--- src/rtl/alu_arbiter_if.sv ---
// Bundle of request, ALU and response signals shared by alu_arbiter and its users.
// With ALU_ARB_STATS_EN defined the bundle also carries the grant counters and
// their synchronous clear.
interface alu_arbiter_if #(parameter int DATA_W = 16);
    logic              a_valid;
    logic              a_ready;
    logic [DATA_W-1:0] a_x;
    logic [DATA_W-1:0] a_y;
    logic              b_valid;
    logic              b_ready;
    logic [DATA_W-1:0] b_x;
    logic [DATA_W-1:0] b_y;
    logic [DATA_W-1:0] alu_x;
    logic [DATA_W-1:0] alu_y;
    logic [DATA_W-1:0] alu_z;
    logic              alu_cy;
    logic              alu_s;
    logic              alu_zr;
    logic              alu_p;
    logic              alu_v;
    logic              rsp_valid;
    logic              rsp_ready;
    logic              rsp_id;
    logic [DATA_W-1:0] rsp_z;
    logic [4:0]        rsp_flags;
    logic              busy;
`ifdef ALU_ARB_STATS_EN
    logic [15:0]       a_grants;
    logic [15:0]       b_grants;
    logic              stats_clr;
`endif

    // Arbiter side
    modport slave (
        input  a_valid, a_x, a_y, b_valid, b_x, b_y,
        input  alu_z, alu_cy, alu_s, alu_zr, alu_p, alu_v, rsp_ready,
`ifdef ALU_ARB_STATS_EN
        input  stats_clr,
        output a_grants, b_grants,
`endif
        output a_ready, b_ready, alu_x, alu_y,
        output rsp_valid, rsp_id, rsp_z, rsp_flags, busy
    );

    // Requester / ALU / consumer side
    modport master (
        output a_valid, a_x, a_y, b_valid, b_x, b_y,
        output alu_z, alu_cy, alu_s, alu_zr, alu_p, alu_v, rsp_ready,
`ifdef ALU_ARB_STATS_EN
        output stats_clr,
        input  a_grants, b_grants,
`endif
        input  a_ready, b_ready, alu_x, alu_y,
        input  rsp_valid, rsp_id, rsp_z, rsp_flags, busy
    );
endinterface

--- src/rtl/alu_arbiter.sv ---
// alu_arbiter: round-robin sharing of one external ALU between requesters A and B.
// A granted request registers its operands onto the ALU, waits SETTLE_CYC cycles,
// then captures the result and flags into a response held until it is taken.
// Optional feature macro: ALU_ARB_STATS_EN adds per-requester grant counters.
module alu_arbiter #(
    parameter int DATA_W     = 16,
    parameter int SETTLE_CYC = 1
) (
    input  logic          clk,
    input  logic          rst_n,
    alu_arbiter_if.slave  bus
);

    typedef enum logic [1:0] {
        IDLE = 2'd0,
        EXEC = 2'd1,
        RESP = 2'd2
    } state_t;

    localparam logic [3:0] CNT_LOAD = 4'(SETTLE_CYC - 1);

    state_t            state_q, state_d;
    logic              last_grant_q, last_grant_d;
    logic              cur_id_q, cur_id_d;
    logic [3:0]        cnt_q, cnt_d;
    logic [DATA_W-1:0] alu_x_q, alu_x_d;
    logic [DATA_W-1:0] alu_y_q, alu_y_d;
    logic              rsp_valid_q, rsp_valid_d;
    logic              rsp_id_q, rsp_id_d;
    logic [DATA_W-1:0] rsp_z_q, rsp_z_d;
    logic [4:0]        rsp_flags_q, rsp_flags_d;
    logic              grant_a;
    logic              grant_b;

    // Round-robin grant: a tie goes to whoever was not granted last time
    always_comb begin
        grant_a = 1'b0;
        grant_b = 1'b0;
        if (state_q == IDLE) begin
            if (bus.a_valid && (!bus.b_valid || last_grant_q)) begin
                grant_a = 1'b1;
            end else if (bus.b_valid) begin
                grant_b = 1'b1;
            end
        end
    end

    // Next-state logic for the IDLE -> EXEC -> RESP sequence
    always_comb begin
        state_d      = state_q;
        last_grant_d = last_grant_q;
        cur_id_d     = cur_id_q;
        cnt_d        = cnt_q;
        alu_x_d      = alu_x_q;
        alu_y_d      = alu_y_q;
        rsp_valid_d  = rsp_valid_q;
        rsp_id_d     = rsp_id_q;
        rsp_z_d      = rsp_z_q;
        rsp_flags_d  = rsp_flags_q;
        case (state_q)
            IDLE: begin
                if (grant_a || grant_b) begin
                    state_d      = EXEC;
                    cnt_d        = CNT_LOAD;
                    cur_id_d     = grant_b;
                    last_grant_d = grant_b;
                    alu_x_d      = grant_b ? bus.b_x : bus.a_x;
                    alu_y_d      = grant_b ? bus.b_y : bus.a_y;
                end
            end
            EXEC: begin
                if (cnt_q == 4'd0) begin
                    state_d     = RESP;
                    rsp_valid_d = 1'b1;
                    rsp_id_d    = cur_id_q;
                    rsp_z_d     = bus.alu_z;
                    rsp_flags_d = {bus.alu_v, bus.alu_p, bus.alu_zr, bus.alu_s, bus.alu_cy};
                end else begin
                    cnt_d = cnt_q - 4'd1;
                end
            end
            RESP: begin
                if (bus.rsp_ready) begin
                    state_d     = IDLE;
                    rsp_valid_d = 1'b0;
                end
            end
            default: begin
                state_d = IDLE;
            end
        endcase
    end

    // State and datapath registers; last_grant resets to B so A wins the first tie
    always_ff @(posedge clk or negedge rst_n) begin
        if (!rst_n) begin
            state_q      <= IDLE;
            last_grant_q <= 1'b1;
            cur_id_q     <= 1'b0;
            cnt_q        <= 4'd0;
            alu_x_q      <= '0;
            alu_y_q      <= '0;
            rsp_valid_q  <= 1'b0;
            rsp_id_q     <= 1'b0;
            rsp_z_q      <= '0;
            rsp_flags_q  <= 5'd0;
        end else begin
            state_q      <= state_d;
            last_grant_q <= last_grant_d;
            cur_id_q     <= cur_id_d;
            cnt_q        <= cnt_d;
            alu_x_q      <= alu_x_d;
            alu_y_q      <= alu_y_d;
            rsp_valid_q  <= rsp_valid_d;
            rsp_id_q     <= rsp_id_d;
            rsp_z_q      <= rsp_z_d;
            rsp_flags_q  <= rsp_flags_d;
        end
    end

    assign bus.a_ready   = grant_a;
    assign bus.b_ready   = grant_b;
    assign bus.alu_x     = alu_x_q;
    assign bus.alu_y     = alu_y_q;
    assign bus.rsp_valid = rsp_valid_q;
    assign bus.rsp_id    = rsp_id_q;
    assign bus.rsp_z     = rsp_z_q;
    assign bus.rsp_flags = rsp_flags_q;
    assign bus.busy      = (state_q != IDLE);

`ifdef ALU_ARB_STATS_EN
    logic [15:0] a_grants_q;
    logic [15:0] b_grants_q;

    // Grant counters; a clear in the same cycle as a grant wins
    always_ff @(posedge clk or negedge rst_n) begin
        if (!rst_n) begin
            a_grants_q <= 16'd0;
            b_grants_q <= 16'd0;
        end else if (bus.stats_clr) begin
            a_grants_q <= 16'd0;
            b_grants_q <= 16'd0;
        end else begin
            if (grant_a) a_grants_q <= a_grants_q + 16'd1;
            if (grant_b) b_grants_q <= b_grants_q + 16'd1;
        end
    end

    assign bus.a_grants = a_grants_q;
    assign bus.b_grants = b_grants_q;
`endif

endmodule

--- src/flat_wrapper.sv ---
// flat-port wrapper written by rule: the top's interface ports become plain ports
module alu_arbiter_flat 
#(
    parameter int DATA_W     = 16,
    parameter int SETTLE_CYC = 1
)
  (clk, rst_n, bus_a_valid, bus_a_x, bus_a_y, bus_b_valid, bus_b_x, bus_b_y, bus_alu_z, bus_alu_cy, bus_alu_s, bus_alu_zr, bus_alu_p, bus_alu_v, bus_rsp_ready, bus_a_ready, bus_b_ready, bus_alu_x, bus_alu_y, bus_rsp_valid, bus_rsp_id, bus_rsp_z, bus_rsp_flags, bus_busy);
  alu_arbiter_if #(.DATA_W(DATA_W)) bus_i ();
  input  logic clk;
  input  logic rst_n;
  input wire logic [$bits(bus_i.a_valid)-1:0] bus_a_valid;
  input wire logic [$bits(bus_i.a_x)-1:0] bus_a_x;
  input wire logic [$bits(bus_i.a_y)-1:0] bus_a_y;
  input wire logic [$bits(bus_i.b_valid)-1:0] bus_b_valid;
  input wire logic [$bits(bus_i.b_x)-1:0] bus_b_x;
  input wire logic [$bits(bus_i.b_y)-1:0] bus_b_y;
  input wire logic [$bits(bus_i.alu_z)-1:0] bus_alu_z;
  input wire logic [$bits(bus_i.alu_cy)-1:0] bus_alu_cy;
  input wire logic [$bits(bus_i.alu_s)-1:0] bus_alu_s;
  input wire logic [$bits(bus_i.alu_zr)-1:0] bus_alu_zr;
  input wire logic [$bits(bus_i.alu_p)-1:0] bus_alu_p;
  input wire logic [$bits(bus_i.alu_v)-1:0] bus_alu_v;
  input wire logic [$bits(bus_i.rsp_ready)-1:0] bus_rsp_ready;
  output wire logic [$bits(bus_i.a_ready)-1:0] bus_a_ready;
  output wire logic [$bits(bus_i.b_ready)-1:0] bus_b_ready;
  output wire logic [$bits(bus_i.alu_x)-1:0] bus_alu_x;
  output wire logic [$bits(bus_i.alu_y)-1:0] bus_alu_y;
  output wire logic [$bits(bus_i.rsp_valid)-1:0] bus_rsp_valid;
  output wire logic [$bits(bus_i.rsp_id)-1:0] bus_rsp_id;
  output wire logic [$bits(bus_i.rsp_z)-1:0] bus_rsp_z;
  output wire logic [$bits(bus_i.rsp_flags)-1:0] bus_rsp_flags;
  output wire logic [$bits(bus_i.busy)-1:0] bus_busy;
  assign bus_i.a_valid = bus_a_valid;
  assign bus_i.a_x = bus_a_x;
  assign bus_i.a_y = bus_a_y;
  assign bus_i.b_valid = bus_b_valid;
  assign bus_i.b_x = bus_b_x;
  assign bus_i.b_y = bus_b_y;
  assign bus_i.alu_z = bus_alu_z;
  assign bus_i.alu_cy = bus_alu_cy;
  assign bus_i.alu_s = bus_alu_s;
  assign bus_i.alu_zr = bus_alu_zr;
  assign bus_i.alu_p = bus_alu_p;
  assign bus_i.alu_v = bus_alu_v;
  assign bus_i.rsp_ready = bus_rsp_ready;
  assign bus_a_ready = bus_i.a_ready;
  assign bus_b_ready = bus_i.b_ready;
  assign bus_alu_x = bus_i.alu_x;
  assign bus_alu_y = bus_i.alu_y;
  assign bus_rsp_valid = bus_i.rsp_valid;
  assign bus_rsp_id = bus_i.rsp_id;
  assign bus_rsp_z = bus_i.rsp_z;
  assign bus_rsp_flags = bus_i.rsp_flags;
  assign bus_busy = bus_i.busy;
  alu_arbiter #(.DATA_W(DATA_W), .SETTLE_CYC(SETTLE_CYC)) u_core (.clk(clk), .rst_n(rst_n), .bus(bus_i));
endmodule
--- config.mk ---
export PLATFORM = asap7
export DESIGN_NAME = alu_arbiter_flat
export DESIGN_NICKNAME = d
export VERILOG_FILES = /design/src/rtl/alu_arbiter_if.sv /design/src/rtl/alu_arbiter.sv /design/src/flat_wrapper.sv
export SDC_FILE = /design/constraint.sdc
export NUM_CORES = 1
export LEC_CHECK = 0
export BUFFER_PORTS_ARGS = -buffer_cell BUFx4_ASAP7_75t_R
export CAP_MARGIN = 20
export CORE_MARGIN = 1
export CORE_UTILIZATION = 49
export CORNER = BC
export CTS_CLUSTER_DIAMETER = 40
export DETAILED_ROUTE_END_ITERATION = 8
export HOLD_SLACK_MARGIN = 6.0
export PLACE_DENSITY = 0.88
export SLEW_MARGIN = 20
export SYNTH_ARGS = -nofsm -noshare
export SYNTH_HDL_FRONTEND = slang
export SYNTH_SLANG_ARGS = --single-unit
--- constraint.sdc ---
# times in ps, capacitances in fF
create_clock -name clk -period 200 [get_ports clk]
set_input_delay 0 -clock clk [delete_from_list [all_inputs] [get_ports clk]]
set_output_delay 0 -clock clk [all_outputs]
set_load 2 [all_outputs]
**Word-level counts from Yosys, hierarchy flattened**

Cells that the tools add are included.

- Add/sub/neg operators: 1
- Eq/ne operators: 6
- Mux-type cells: 17
- Reductions and logical operators: 14

Operator list:

| cell | number |
|---|---|
| 16-bit two-way mux | 2 |
| 3-bit AND reduction | 3 |
| 4-bit two-way mux | 2 |
| 4-bit one-hot mux with 2 select lines | 1 |
| 1-bit two-way mux | 7 |
| 2-bit two-way mux | 3 |
| 2-bit != test (second input constant) | 3 |
| 2-bit one-hot mux with 3 select lines | 1 |
| 2-bit nonzero test | 3 |
| 4-bit zero test | 1 |
| 2-bit AND reduction | 2 |
| 4-bit by 1-bit subtractor with 4-bit output (second input constant) | 1 |
| 2-bit by 1-bit == test with 1-bit output (second input constant) | 1 |
| 2-bit == test (second input constant) | 1 |
| 2-bit zero test | 1 |
| 1-bit logical OR | 2 |
| 2-bit by 1-bit != test with 1-bit output (second input constant) | 1 |
| 1-bit one-hot mux with 2 select lines | 1 |
| 1-bit logical AND | 1 |
| 1-bit zero test | 1 |

- Register bits after elaboration: 63
- Input port bits: 90
- Word-level logic and storage cells: 48

**Logic depth before layout (Yosys ltp)**

Gate-level depths: netlist of the first run.

- Depth in word-level cells: 8
- Depth in mapped cells: 5

**Worst setup path after synthesis of the first run**

No wires, ideal clock.

- Path kind: flip-flop to flip-flop
- Start: reg u_core.state_q[0]
- End: reg u_core.alu_x_q[12] (netlist: u_core.bus.alu_x[12])
- Library setup time: 5.9 ps
- Arrival: 161.0 ps
- Required time: 194.1 ps
- Path slack: 33.0 ps
- Cell stages (with the launch flop): 6
- Buffers on the path: 2
- Cell sequence: DFFASRHQNx1 AND2x4 OA211x2 BUFx6f BUFx6f AO222x2

- Cells in the longest elaborated chain, start to end: 4
- Elaborated cells on any way between the ends: 6

RTL lines:

| item | RTL line | source |
|---|---|---|
| start, declared | alu_arbiter.sv:22 | `state_t state_q, state_d;` |
| start signal, assigned | alu_arbiter.sv:108 | `state_q <= state_d;` |
| 2-bit zero test (*) | alu_arbiter.sv:39, alu_arbiter.sv:60 |  |
| 1-bit two-way mux | alu_arbiter.sv:39 | `if (state_q == IDLE) begin` |
| 1-bit logical OR | alu_arbiter.sv:62 | `if (grant_a \|\| grant_b) begin` |
| 2-bit AND reduction (no source line) | -- |  |
| end signal, assigned | alu_arbiter.sv:112 | `alu_x_q <= alu_x_d;` |
| end, declared | alu_arbiter.sv:26 | `logic [DATA_W-1:0] alu_x_q, alu_x_d;` |

Every way passes the cells marked *; elsewhere a longest branch is shown, timed or not.
A chain may end at the register's enable or synchronous reset.

**Worst setup path after layout of the first run**

- Start: reg u_core.state_q[1]
- End: out bus_b_ready

- Cells in the longest elaborated chain, start to end: 2

RTL lines:

| item | RTL line | source |
|---|---|---|
| 2-bit zero test | alu_arbiter.sv:39 |  |
| 1-bit two-way mux | alu_arbiter.sv:39 |  |
| end, declared | flat_wrapper.sv:25 | `output wire logic [$bits(bus_i.b_ready)-1:0] bus_b_ready;` |

No other way between the ends.

==> key figures, run 1 <==
Run status
  • Status: finished with violations
  • Failing checks: negative setup slack

Clocking
  • Worst-Skew Late Latency: between 40 and 50 ps
  • Sink Count: 63
  • H-tree depth: 3
  • CTS tree: built
  • Worst-path clk slew: between 20 and 30 ps
  • CTS buffer count: 9
  • Clock Tree Buf Depth: 2
  • Clock root cell: BUFx2

Synthesis
  • Distinct cells, synth: 24
  • Ys flop type: DFFASRHQNx1
  • Commonest cells post-synth: INVx1 (64), DFFASRHQNx1 (63), AO222x2 (32)
  • Sequential fraction of the synthesis area: a little under three fifths
  • Most common cell in the netlist: INVx1
  • Mapped Cells: roughly 260
  • Mean post-synth cell area: around 0.16 sq um
  • Top post-synthesis cells by area: DFFASRHQNx1 (57%), AO222x2 (13%), INVx1 (6.7%)
  • Mapped cell area: ~42 sq um
  • Synth top area share: 57.01%
  • Synth warnings: 1
  • FF+latch count, synth: 63
  • Cell accounting for the most synthesized area: DFFASRHQNx1
  • FFs w/ async S/R, synth: 100.0%

Timing
  • FMAX: around 5 GHz
  • Final setup margin: -0.8523 ps
  • Setup_tns: -0.8523 ps
  • Tmin final: 200.9 ps
  • Pins Over Slew Limit: 0
  • Slew HR: between 20 and 30%
  • Crit share post-route: 100.4%
  • Finish-stage setup viols: 1
  • Worst Max-Slew Pin Slew: 226.7 ps
  • Fin. Hold Viols: 0
  • Clock Skew: about 4.1 ps

Routing
  • DRC: 0
  • Wire length on M2: 468 um
  • First DRT Iteration DRCs: 223
  • Drt pass-1 iters: 4
  • DR WL M3: about 1100 um
  • Via-per-instance ratio: between 7 and 8
  • Antenna Nets Post-Route: 0
  • Aggregate routed wire length: ~2100 um
  • DR vias: 5569
  • Highest metal used: M6
  • M4 wire len: between 300 and 400 um
  • Drt wl/cell: 2.714 um

Layout
  • Final Cell Area: 79.84 sq um
  • Final core occ: approximately 98%
  • Nets: ~790
  • N_diodes: 0
  • Area delta synth->final: 90.60%
  • Layout cell share with drive strength beyond 1: 63.42%
  • Fill cells: between 90 and 100
  • Reg area: about 24 sq um
  • Multi-input combinational cell area: ~14 sq um

Floorplanning
  • Core outline area: roughly 82 sq um
  • Num ports: 148
  • Die Area: about 130 sq um
  • Chip Height: between 10 and 15 um
  • Core Rows: 33
  • Die Wd: between 10 and 15 um
  • Initial Util: around 51%

Pwr
  • Comb pwr share: approximately 60%
  • Pint: between 1.5 and 2 mW
  • Pleak: roughly 40 nW
  • Worst vdd ir: ~12 mV
  • P per Cell Area: 39310 nW/um^2
  • Final Power: around 3.1 mW
  • Net switching share of the total power: around 37%
  • Sw Pwr: between 1 and 1.5 mW
  • Reg power frac: 28.0%
  • Clock power share: about 13%

Global route
  • Global route total overflow: 0
  • Global Route Usage Sum: 13.86%
  • Vias in the first global route: roughly 4200
  • Pin count of the biggest net entering global routing: 64
  • First-pass GRT wire length: around 2100 um

Worst setup path
  • CP max stage delay: between 50 and 60 ps
  • Crit path DAT: between 200 and 250 ps
  • CP Buf/Inv Count: 1
  • Crit start category: register
  • Critical R2R Launch: u_core.state_q[1]
  • Crit path capture type: output port
  • Crit path max-delay family: flip-flops
  • Max FO, Critical Path: 17
  • CP max stage cell: DFFASRHQNx1
  • Critical Path Start: u_core.state_q[1]
  • Crit-path cells: AND2x4 > OA211x2 > BUFx4f
  • CP Class: register to output port
  • CP required: approximately 200 ps

Placement
  • Placer congestion estimate: 0.5489
  • Buffers on Ports: approximately 150
  • Area after DPL: ~60 sq um
  • Post-Place Setup Slack: between 20 and 25 ps
  • Detailed placement HPWL: approximately 800 um

Worst hold path
  • Hold_sp: bus_a_valid
  • Tightest Hold Check Type: primary input to register

Run
  • # Max-Cap Violations: 0
kinds of logic after synthesis:
group / after synthesis / synth area share, %
AO/OA/AOI/OAI: 70 / 22.45
buffers and inverters: 84 / 11.21
flip-flops: 63 / 57.01
other: 1 / 0.1044
AND/OR/NAND/NOR: 38 / 9.224
registers in the layout (all words and copies together) (netlist names):
| signal | flops |
|---|---|
| u_core.bus.alu_y | 16 |
| u_core.bus.rsp_z | 16 |
| u_core.cur_id_q | 1 |
| u_core.bus.rsp_id | 1 |
| u_core.cnt_q | 4 |
| u_core.bus.rsp_valid | 1 |
| u_core.state_q | 2 |
| u_core.last_grant_q | 1 |
| u_core.bus.rsp_flags | 5 |
| u_core.bus.alu_x | 16 |
power groups by stage:
stage	Sequential, mW	Clock, mW	Combinational [mW]
final	0.879	0.391	1.87
after global routing	0.885	0.400	1.90
after CTS	0.855	0.373	1.63
after detailed placement	0.867	0	1.41
after global placement	0.864	0	1.39
after floorplan	0.862	0	0.908
metrics by stage:
step | hold WS, ps | cells
floorplan | -25.79 | 318
global placement | 22.80 | 519
detailed placement | 22.78 | 519
CTS | -21.19 | 645
global route | 5.942 | 774
finish | 7.560 | 774
cells in the final DEF (no fill, tap or decap), drive strengths merged:
cell type,count
AND4,24
INV,65
OR4,2
AO21,24
OA21,1
OAI21,4
AND3,2
AND5,1
OA211,6
AOI21,3
AOI211,1
OR2,1
OAI22,1
OR3,2
NAND3,1
TIEHI,63
AO222,32
DFFASRHQN,63
AND2,1
NAND2,4
BUF,407
final timing paths:
| path | end | depth (start not counted) | slack (ps) |
|---|---|---|---|
| max | bus_b_ready | 3 | -0.9 |
| min reg2reg | u_core.bus.rsp_valid | 1 | 40 |
| min | u_core.last_grant_q | 5 | 8 |
| max in group asynchronous | u_core.last_grant_q | 3 | 97 |
| min in group asynchronous | u_core.bus.alu_x[0] | 3 | 15 |
| max reg2reg | u_core.bus.alu_y[10] | 5 | 2 |
per-layer routing:
| layer | up-vias | track usage [%] |
|---|---|---|
| M1 | 1755 | - |
| M2 | 2711 | 26.31 |
| M3 | 921 | 29.27 |
| M4 | 180 | 3.873 |
| M5 | 2 | 8.680 |
| M6 | 0 | 0 |
| M7 | - | 0 |
layout make-up:
cell class                 count  share of cell area (%)
sequential                    63                   29.91
tap                           66                   2.411
inverter                      64                   3.506
multi-input combinational    110                   16.91
clock inverter                 1                 0.09131
clock buffer                  15                   2.155
timing repair buffer         392                   41.56
tie                           63                   3.451
what timing repair did:
item / 4_1_cts / 5_1_grt
cloned: 2 / 0
resized for setup: 0 / 1
hold buffers: 108 / 128
hold endpoints to repair: 123 / 59
setup buffers: 0 / 1
pin swaps: 2 / 2
endpoints found under the setup margin: 2 / 2
worst reg2reg max path: stages (launching register included):
cell,delay [ps]
DFFASRHQNx1,53
AND2x4,23
OAI21x1,31
BUFx6f,29
AO222x2,43
BUFx2,15
No activity file was read; power rests on OpenSTA's default activity.
==> inputs of run 2 (changes only) <==
--- a/config.mk
+++ b/config.mk
@@ -13,6 +13,7 @@
 export CTS_CLUSTER_DIAMETER = 40
 export DETAILED_ROUTE_END_ITERATION = 8
 export HOLD_SLACK_MARGIN = 6.0
+export MAX_ROUTING_LAYER = M5
 export PLACE_DENSITY = 0.88
 export SLEW_MARGIN = 20
 export SYNTH_ARGS = -nofsm -noshare
==> key figures, run 2 (synthesis gave the netlist of run 1 again) <==
Run status
  • Status: finished with violations (unchanged)
  • Failing checks: negative setup slack (unchanged)

Placement
  • Cells after DPL: 519 (unchanged)
  • Detailed placement HPWL: 815.8 um (was 799.1 um)
  • Placer congestion estimate: 0.5782 (was 0.5489)
  • Buffers on Ports: 147 (unchanged)

Floorplanning
  • Num ports: 148 (unchanged)
  • Core outline area: 81.79 sq um (unchanged)
  • Die Area: 126.5 sq um (unchanged)
  • Die Wd: 11.25 um (unchanged)
  • Chip Height: 11.25 um (unchanged)
  • Core Rows: 33 (unchanged)
  • Initial Util: 51.21% (unchanged)

Layout
  • Cell Count, Final, Fillers Out: 770 (was 774)
  • Layout cell share with drive strength beyond 1: 63.21% (was 63.42%)
  • Reg area: 23.88 sq um (unchanged)
  • Multi-input combinational cell area: 13.50 sq um (unchanged)
  • N_diodes: 0 (unchanged)
  • Commonest cells after routing, fill and taps aside: BUFx2 (244), BUFx4 (145), INVx1 (64), DFFASRHQNx1 (63), TIEHIx1 (63) (was BUFx2 (246), BUFx4 (146), INVx1 (64), DFFASRHQNx1 (63), TIEHIx1 (63))
  • Fill cells: 113 (was 98)
  • Commonest non-fill, non-tap cell in the layout: BUFx2 (unchanged)
  • Nets: 790 (was 793)
  • Area delta synth->final: 89.84% (was 90.60%)

Routing
  • DR vias: 5613 (was 5569)
  • DR WL M3: 1105 um (was 1073 um)
  • First DRT Iteration DRCs: 218 (was 223)
  • Drt pass-1 iters: 4 (unchanged)
  • Via-per-instance ratio: 7.290 (was 7.195)
  • DRC: 0 (unchanged)
  • M4 wire len: 345 um (was 356 um)
  • Aggregate routed wire length: 2116 um (was 2101 um)
  • Wire length on M2: 470 um (was 468 um)
  • Antenna Nets Post-Route: 0 (unchanged)
  • Drt wl/cell: 2.748 um (was 2.714 um)

Timing
  • Worst Max-Slew Pin Slew: 203.5 ps (was 226.7 ps)
  • Slew HR: 36.42% (was 29.14%)
  • Pins Over Slew Limit: 0 (unchanged)
  • Clock Skew: 3.784 ps (was 4.120 ps)
  • Final setup margin: -3.513 ps (was -0.8523 ps)
  • Crit share post-route: 101.8% (was 100.4%)
  • Worst hold margin: 7.027 ps (was 7.560 ps)
  • FMAX: 4.914 GHz (was 4.979 GHz)
  • Finish-stage setup viols: 4 (was 1)
  • Fin. Hold Viols: 0 (unchanged)
  • Setup_tns: -8.362 ps (was -0.8523 ps)
  • Tmin final: 203.5 ps (was 200.9 ps)

Global route
  • Global Route Usage Sum: 17.07% (was 13.86%)
  • Pin count of the biggest net entering global routing: 64 (unchanged)
  • First-pass GRT wire length: 2049 um (was 2132 um)
  • Global route total overflow: 0 (unchanged)
  • Vias in the first global route: 4188 (was 4204)

Clocking
  • CTS tree: built (unchanged)
  • CTS buffer count: 9 (unchanged)
  • H-tree depth: 3 (unchanged)
  • Clock Tree Buf Depth: 2 (unchanged)
  • Clock root cell: BUFx2 (unchanged)
  • Worst-Skew Late Latency: 47 ps (about the same)
  • Sink Count: 63 (unchanged)
  • Worst-path clk slew: 25 ps (was 26 ps)
  • Setup Fix Bufs, Post-CTS: 0 (unchanged)

Pwr
  • Pleak: 39.88 nW (was 40.06 nW)
  • P per Cell Area: 39070 nW/um^2 (was 39310 nW/um^2)
  • Final Power: 3.107 mW (was 3.138 mW)
  • Worst vdd ir: 11.18 mV (was 12.22 mV)

Worst hold path
  • Tightest Hold Check Type: primary input to register (unchanged)
  • Hold Crit Depth: 4 (was 5)

Worst setup path
  • Crit path capture type: register (was output port)
  • R2r worst-path depth: 5 (unchanged)
  • Crit start category: register (unchanged)
  • CP max stage cell: DFFASRHQNx1 (unchanged)
  • Crit path max-delay family: compound AO/OA/AOI/OAI gates (was flip-flops)
  • CP required: 243 ps (was 200 ps)
  • CP max stage delay: 53 ps (was 54 ps)
  • CP Class: register to register (was register to output port)
  • Crit path DAT: 246 ps (was 201 ps)
  • Max FO, Critical Path: 26 (was 17)
  • CP Buf/Inv Count: 2 (was 1)
  • Crit-path cells: AND2x4 > OAI21x1 > BUFx6f > AO222x2 > BUFx2 (was AND2x4 > OA211x2 > BUFx4f)
  • Stages on worst setup path: 5 (was 3)

Run
  • # Max-Cap Violations: 0 (unchanged)
[run 2: stage by stage]
stage	worst slack, ps	util (%)	cell area [sq um]
after global placement	21.90	73.90	60.45
after global routing	-3.434	97.22	79.52
after floorplan	33.04	-	44.60
after CTS	-4.169	85.79	70.17
final	-3.513	97.22	79.52
after detailed placement	20.96	73.90	60.45
[run 2: path summary, 6_finish.rpt]
path	startpoint	slack, ps	endpoint
max in group asynchronous	rst_n	104	u_core.last_grant_q
min reg2reg	u_core.bus.rsp_valid	40	u_core.bus.rsp_valid
max reg2reg	u_core.state_q[1]	-4	u_core.bus.alu_x[11]
min in group asynchronous	rst_n	25	u_core.bus.alu_y[13]
min	bus_a_valid	7	u_core.state_q[0]
max	u_core.state_q[1]	-4	u_core.bus.alu_x[11]
[run 2: per-layer routing]
metal	GRT usage, %	share of wire, %	vias to the layer above
M4	2.970	16	185
M6	-	0	0
M7	-	0	-
M2	25.70	22	2786
M3	28.33	52	894
M1	-	-	1748
M5	6.937	9.2	0
[run 2: power breakdown]
group	total, mW	switching (mW)	internal (mW)
clock	0.387	0.194	0.193
combinational	1.84	0.849	0.995
sequential	0.877	0.102	0.775
total	3.11	1.14	1.96
[run 2: area by class of cell]
class	count	share of cell area [%]
Inverter	64	3.520
Clock buffer	14	2.017
Timing Repair Buffer	389	41.46
Tie cell	63	3.465
Sequential cell	63	30.03
Tap cell	66	2.420
Multi-Input combinational cell	110	16.98
Clock inverter	1	0.1100
[run 2: what timing repair did]
item | 4_1_cts | 5_1_grt
hold buffers | 109 | 125
cloned | 0 | 2
hold endpoints to repair | 123 | 47
setup endpoints to repair | 2 | 2
resized for setup | 4 | 0
pin swaps | 2 | 2
[run 2: worst reg2reg max path: stages, from the launching register on]
cell and delay, ps:
DFFASRHQNx1 53, AND2x4 25, OAI21x1 28, BUFx6f 27
AO222x2 51, BUFx2 15
==> inputs of run 3 (changes only) <==
--- a/config.mk
+++ b/config.mk
@@ -14,7 +14,7 @@
 export DETAILED_ROUTE_END_ITERATION = 8
 export HOLD_SLACK_MARGIN = 6.0
 export MAX_ROUTING_LAYER = M5
-export PLACE_DENSITY = 0.88
+export PLACE_DENSITY = 0.85
 export SLEW_MARGIN = 20
 export SYNTH_ARGS = -nofsm -noshare
 export SYNTH_HDL_FRONTEND = slang
==> key figures, run 3 <==
Floorplanning
  • Num ports: 148 (unchanged)
  • Initial Util: 51.21% (unchanged)
  • Chip Height: 11.25 um (unchanged)
  • Die Wd: 11.25 um (unchanged)
  • Core Rows: 33 (unchanged)

Placement
  • Cells after DPL: 521 (was 519)
  • Area after DPL: 60.68 sq um (was 60.45 sq um)
  • Buffers on Ports: 147 (unchanged)
  • Placer congestion estimate: 0.6013 (was 0.5782)
  • Detailed placement HPWL: 803.7 um (was 815.8 um)

Synthesis
  • Ys flop type: DFFASRHQNx1 (unchanged)
  • Mapped Cells: 256 (unchanged)
  • Synth warnings: 1 (unchanged)
  • Distinct cells, synth: 24 (unchanged)
  • Most common cell in the netlist: INVx1 (unchanged)
  • Sequential fraction of the synthesis area: 57.01% (unchanged)
  • Synth top area share: 57.01% (unchanged)
  • Commonest cells post-synth: INVx1 (64), DFFASRHQNx1 (63), AO222x2 (32) (unchanged)
  • FF+latch count, synth: 63 (unchanged)
  • Mapped cell area: 41.89 sq um (unchanged)
  • Cell accounting for the most synthesized area: DFFASRHQNx1 (unchanged)
  • Mean post-synth cell area: 0.1636 sq um (unchanged)
  • FFs w/ async S/R, synth: 100.0% (unchanged)
  • Top post-synthesis cells by area: DFFASRHQNx1 (57%), AO222x2 (13%), INVx1 (6.7%) (unchanged)

Clocking
  • H-tree depth: 3 (unchanged)
  • Clock root cell: BUFx2 (unchanged)
  • CTS buffer count: 9 (unchanged)
  • Post-CTS sizing: 0 (was 4)
  • Sink Count: 63 (unchanged)
  • Setup Fix Bufs, Post-CTS: 0 (unchanged)
  • Clock Tree Buf Depth: 2 (unchanged)

Global route
  • Pin count of the biggest net entering global routing: 64

Timing
  • Worst EP Category: primary output
  • Worst endpoint after global-route timing repair: bus_a_ready

Run status
  • Status: stopped before the end (was finished with violations)
  • Exit stage: global routing
  • Stop err: [ERROR DPL-0033] detailed placement checks failed during check placement.
[run 3: cell counts after synthesis]
No cell type changed its count.
[run 3: metrics by stage]
step / utilization [%] / setup WS [ps]
floorplan: - / 33.04
global placement: 74.19 / 24.75
detailed placement: 74.19 / 21.68
CTS: 86.20 / 5.056
[run 3: what timing repair did]
item                                   CTS
hold buffers                           110
pin swaps                                1
endpoints found under the hold margin  123
setup endpoints to repair                1
gates cloned                             1
[run 3: cells by family after synthesis]
kind of cell           count (synthesis)  synth area share [%]
AOI/OAI and AO/OA                     70                 22.45
buffers and inverters                 84                 11.21
DFF                                   63                 57.01
other                                  1                0.1044
and+or+nand+nor                       38                 9.224
==> inputs of run 4 (changes only) <==
--- a/config.mk
+++ b/config.mk
@@ -8,13 +8,10 @@
 export BUFFER_PORTS_ARGS = -buffer_cell BUFx4_ASAP7_75t_R
 export CAP_MARGIN = 20
 export CORE_MARGIN = 1
-export CORE_UTILIZATION = 49
+export CORE_UTILIZATION = 40
 export CORNER = BC
-export CTS_CLUSTER_DIAMETER = 40
 export DETAILED_ROUTE_END_ITERATION = 8
-export HOLD_SLACK_MARGIN = 6.0
-export MAX_ROUTING_LAYER = M5
-export PLACE_DENSITY = 0.85
+export PLACE_DENSITY_LB_ADDON = 0.15
 export SLEW_MARGIN = 20
 export SYNTH_ARGS = -nofsm -noshare
 export SYNTH_HDL_FRONTEND = slang
==> key figures, run 4 (synthesis gave the netlist of run 1 again) <==
Layout
  • Area delta synth->final: 87.58%
  • Layout cell share with drive strength beyond 1: approximately 62%
  • Commonest non-fill, non-tap cell in the layout: BUFx2
  • Nets: just under 800
  • Commonest cells after routing, fill and taps aside: BUFx2 (227), BUFx4 (146), INVx1 (64), DFFASRHQNx1 (63), TIEHIx1 (63)
  • Final core occ: between 70% and 80%
  • Cell Count, Final, Fillers Out: between 700 and 800
  • Final Cell Area: about 79 sq um
  • N_diodes: 0

Timing
  • Worst hold margin: between 3 and 4 ps
  • Setup_tns: 0 ps
  • FMAX: 5.164 GHz
  • Worst Max-Slew Pin Slew: around 250 ps
  • Final setup margin: about 6.4 ps
  • Crit share post-route: 96.82%
  • Finish-stage setup viols: 0
  • Tmin final: 193.6 ps
  • Clock Skew: a little over 4 ps
  • Pins Over Slew Limit: 0
  • Fin. Hold Viols: 0
  • RSZ-0062 raised after global routing: no
  • Slew HR: between 20 and 25%

Placement
  • Placer congestion estimate: 0.5508 (was 0.6013)
  • Cells after DPL: 530 (was 521)
  • Post-Place Setup Slack: 13.04 ps (was 21.68 ps)
  • Buffers on Ports: 147 (unchanged)
  • Area after DPL: 60.94 sq um (was 60.68 sq um)
  • Detailed placement HPWL: 787.3 um (was 803.7 um)

Routing
  • Drt pass-1 iters: 4
  • Antenna Nets Post-Route: 0
  • Drt wl/cell: ~1.7 um
  • DR vias: roughly 4500
  • Via-per-instance ratio: between 5 and 6
  • DRC: 0
  • First DRT Iteration DRCs: 144
  • Aggregate routed wire length: between 1000 and 1500 um

Worst setup path
  • CP max stage cell: DFFASRHQNx1
  • Max FO, Critical Path: 31
  • CP Class: register to register
  • Crit path capture type: register
  • Crit start category: register
  • CP max stage delay: ~48 ps
  • CP required: between 200 and 250 ps
  • CP Buf/Inv Count: 3
  • Critical R2R Launch: u_core.state_q[1]
  • Crit-path cells: BUFx3 > INVx1 > OR4x1 > BUFx3 > AO21x1
  • Crit path max-delay family: buffers and inverters
  • Crit path DAT: roughly 240 ps
  • Most Frequent Cell on Critical Path: BUFx3
  • Critical Path Start: u_core.state_q[1]

Worst hold path
  • Hold_sp: bus_alu_z[1]
  • Tightest Hold Check Type: primary input to register

Pwr
  • Pleak: between 30 and 40 nW
  • Worst vdd ir: between 10 and 15 mV
  • Final Power: 2.917 mW
  • P per Cell Area: 37130 nW/um^2

Floorplanning
  • Core Rows: 37 (was 33)
  • Initial Util: 41.08% (was 51.21%)
  • Die Wd: 12.23 um (was 11.25 um)
  • Chip Height: 12.23 um (was 11.25 um)
  • Core outline area: between 100 and 150 sq um
  • Die Area: roughly 150 sq um
  • Num ports: 148 (unchanged)

Run status
  • Status: finished, final reports clean (was stopped before the end)

Clocking
  • CTS buffer count: 9 (unchanged)
  • Clock Tree Buf Depth: 2 (unchanged)
  • CTS tree: built
  • H-tree depth: 3 (unchanged)
  • Worst-path clk slew: around 25 ps
  • Sink Count: 63 (unchanged)
  • Clock root cell: BUFx2 (unchanged)
  • Worst-Skew Late Latency: ~46 ps
  • Setup Fix Bufs, Post-CTS: 0 (unchanged)

Global route
  • Global route total overflow: 0
  • First-pass GRT wire length: 1837 um
  • Global Route Usage Sum: roughly a tenth
  • Pin count of the biggest net entering global routing: 63
  • Vias in the first global route: 4009

Run
  • # Max-Cap Violations: 0
run 4: layout make-up:
class / instances / area (sq um)
timing repair buffer: 375 / 31.92
sequential: 63 / 23.88
fill: 487 / 23.39
multi-input combinational: 108 / 13.27
inverter: 64 / 2.799
tie: 63 / 2.756
tap: 74 / 2.158
clock buffer: 15 / 1.720
clock inverter: 1 / 0.07290
run 4: repair_timing:
item / CTS / global route
hold buffers: 111 / 106
gates resized for setup: 0 / 1
hold endpoints to repair: 123 / 57
endpoints found under the setup margin: 0 / 1
run 4: per-layer routing:
layer / up-vias / wire, um / GRT usage (%) / share of wire (%)
M4: 113 / 109 / 2.513 / 8.2
M5: 0 / 96 / 6.523 / 7.2
M1: 1711 / - / - / -
M6: 0 / 0 / 0 / 0
M3: 313 / 715 / 19.15 / 54
M7: - / 0 / 0 / 0
M2: 2393 / 410 / 19.16 / 31
run 4: report_power, final:
group / switching (mW) / internal, mW / leakage (nW)
combinational: 0.730 / 0.957 / 30.3
sequential: 0.0791 / 0.775 / 7.17
clock: 0.172 / 0.203 / 1.40
total: 0.981 / 1.94 / 38.9
run 4: path summary, 6_finish.rpt:
path / endpoint / slack [ps] / cells after the start
max: u_core.bus.rsp_flags[2] / 6 / 5
min: u_core.bus.rsp_z[1] / 3 / 5
max reg2reg: u_core.bus.rsp_flags[2] / 6 / 5
min reg2reg: u_core.bus.rsp_valid / 40 / 1
max in group asynchronous: u_core.bus.alu_x[10] / 90 / 6
min in group asynchronous: u_core.last_grant_q / 5 / 6
run 4: worst register-to-register path: cells and delay by family, from the launching register on:
family / cells / stage delay (ps)
buffers and inverters: 3 / 80
DFF: 1 / 48
AOI/OAI and AO/OA: 1 / 33
and+or+nand+nor: 1 / 28
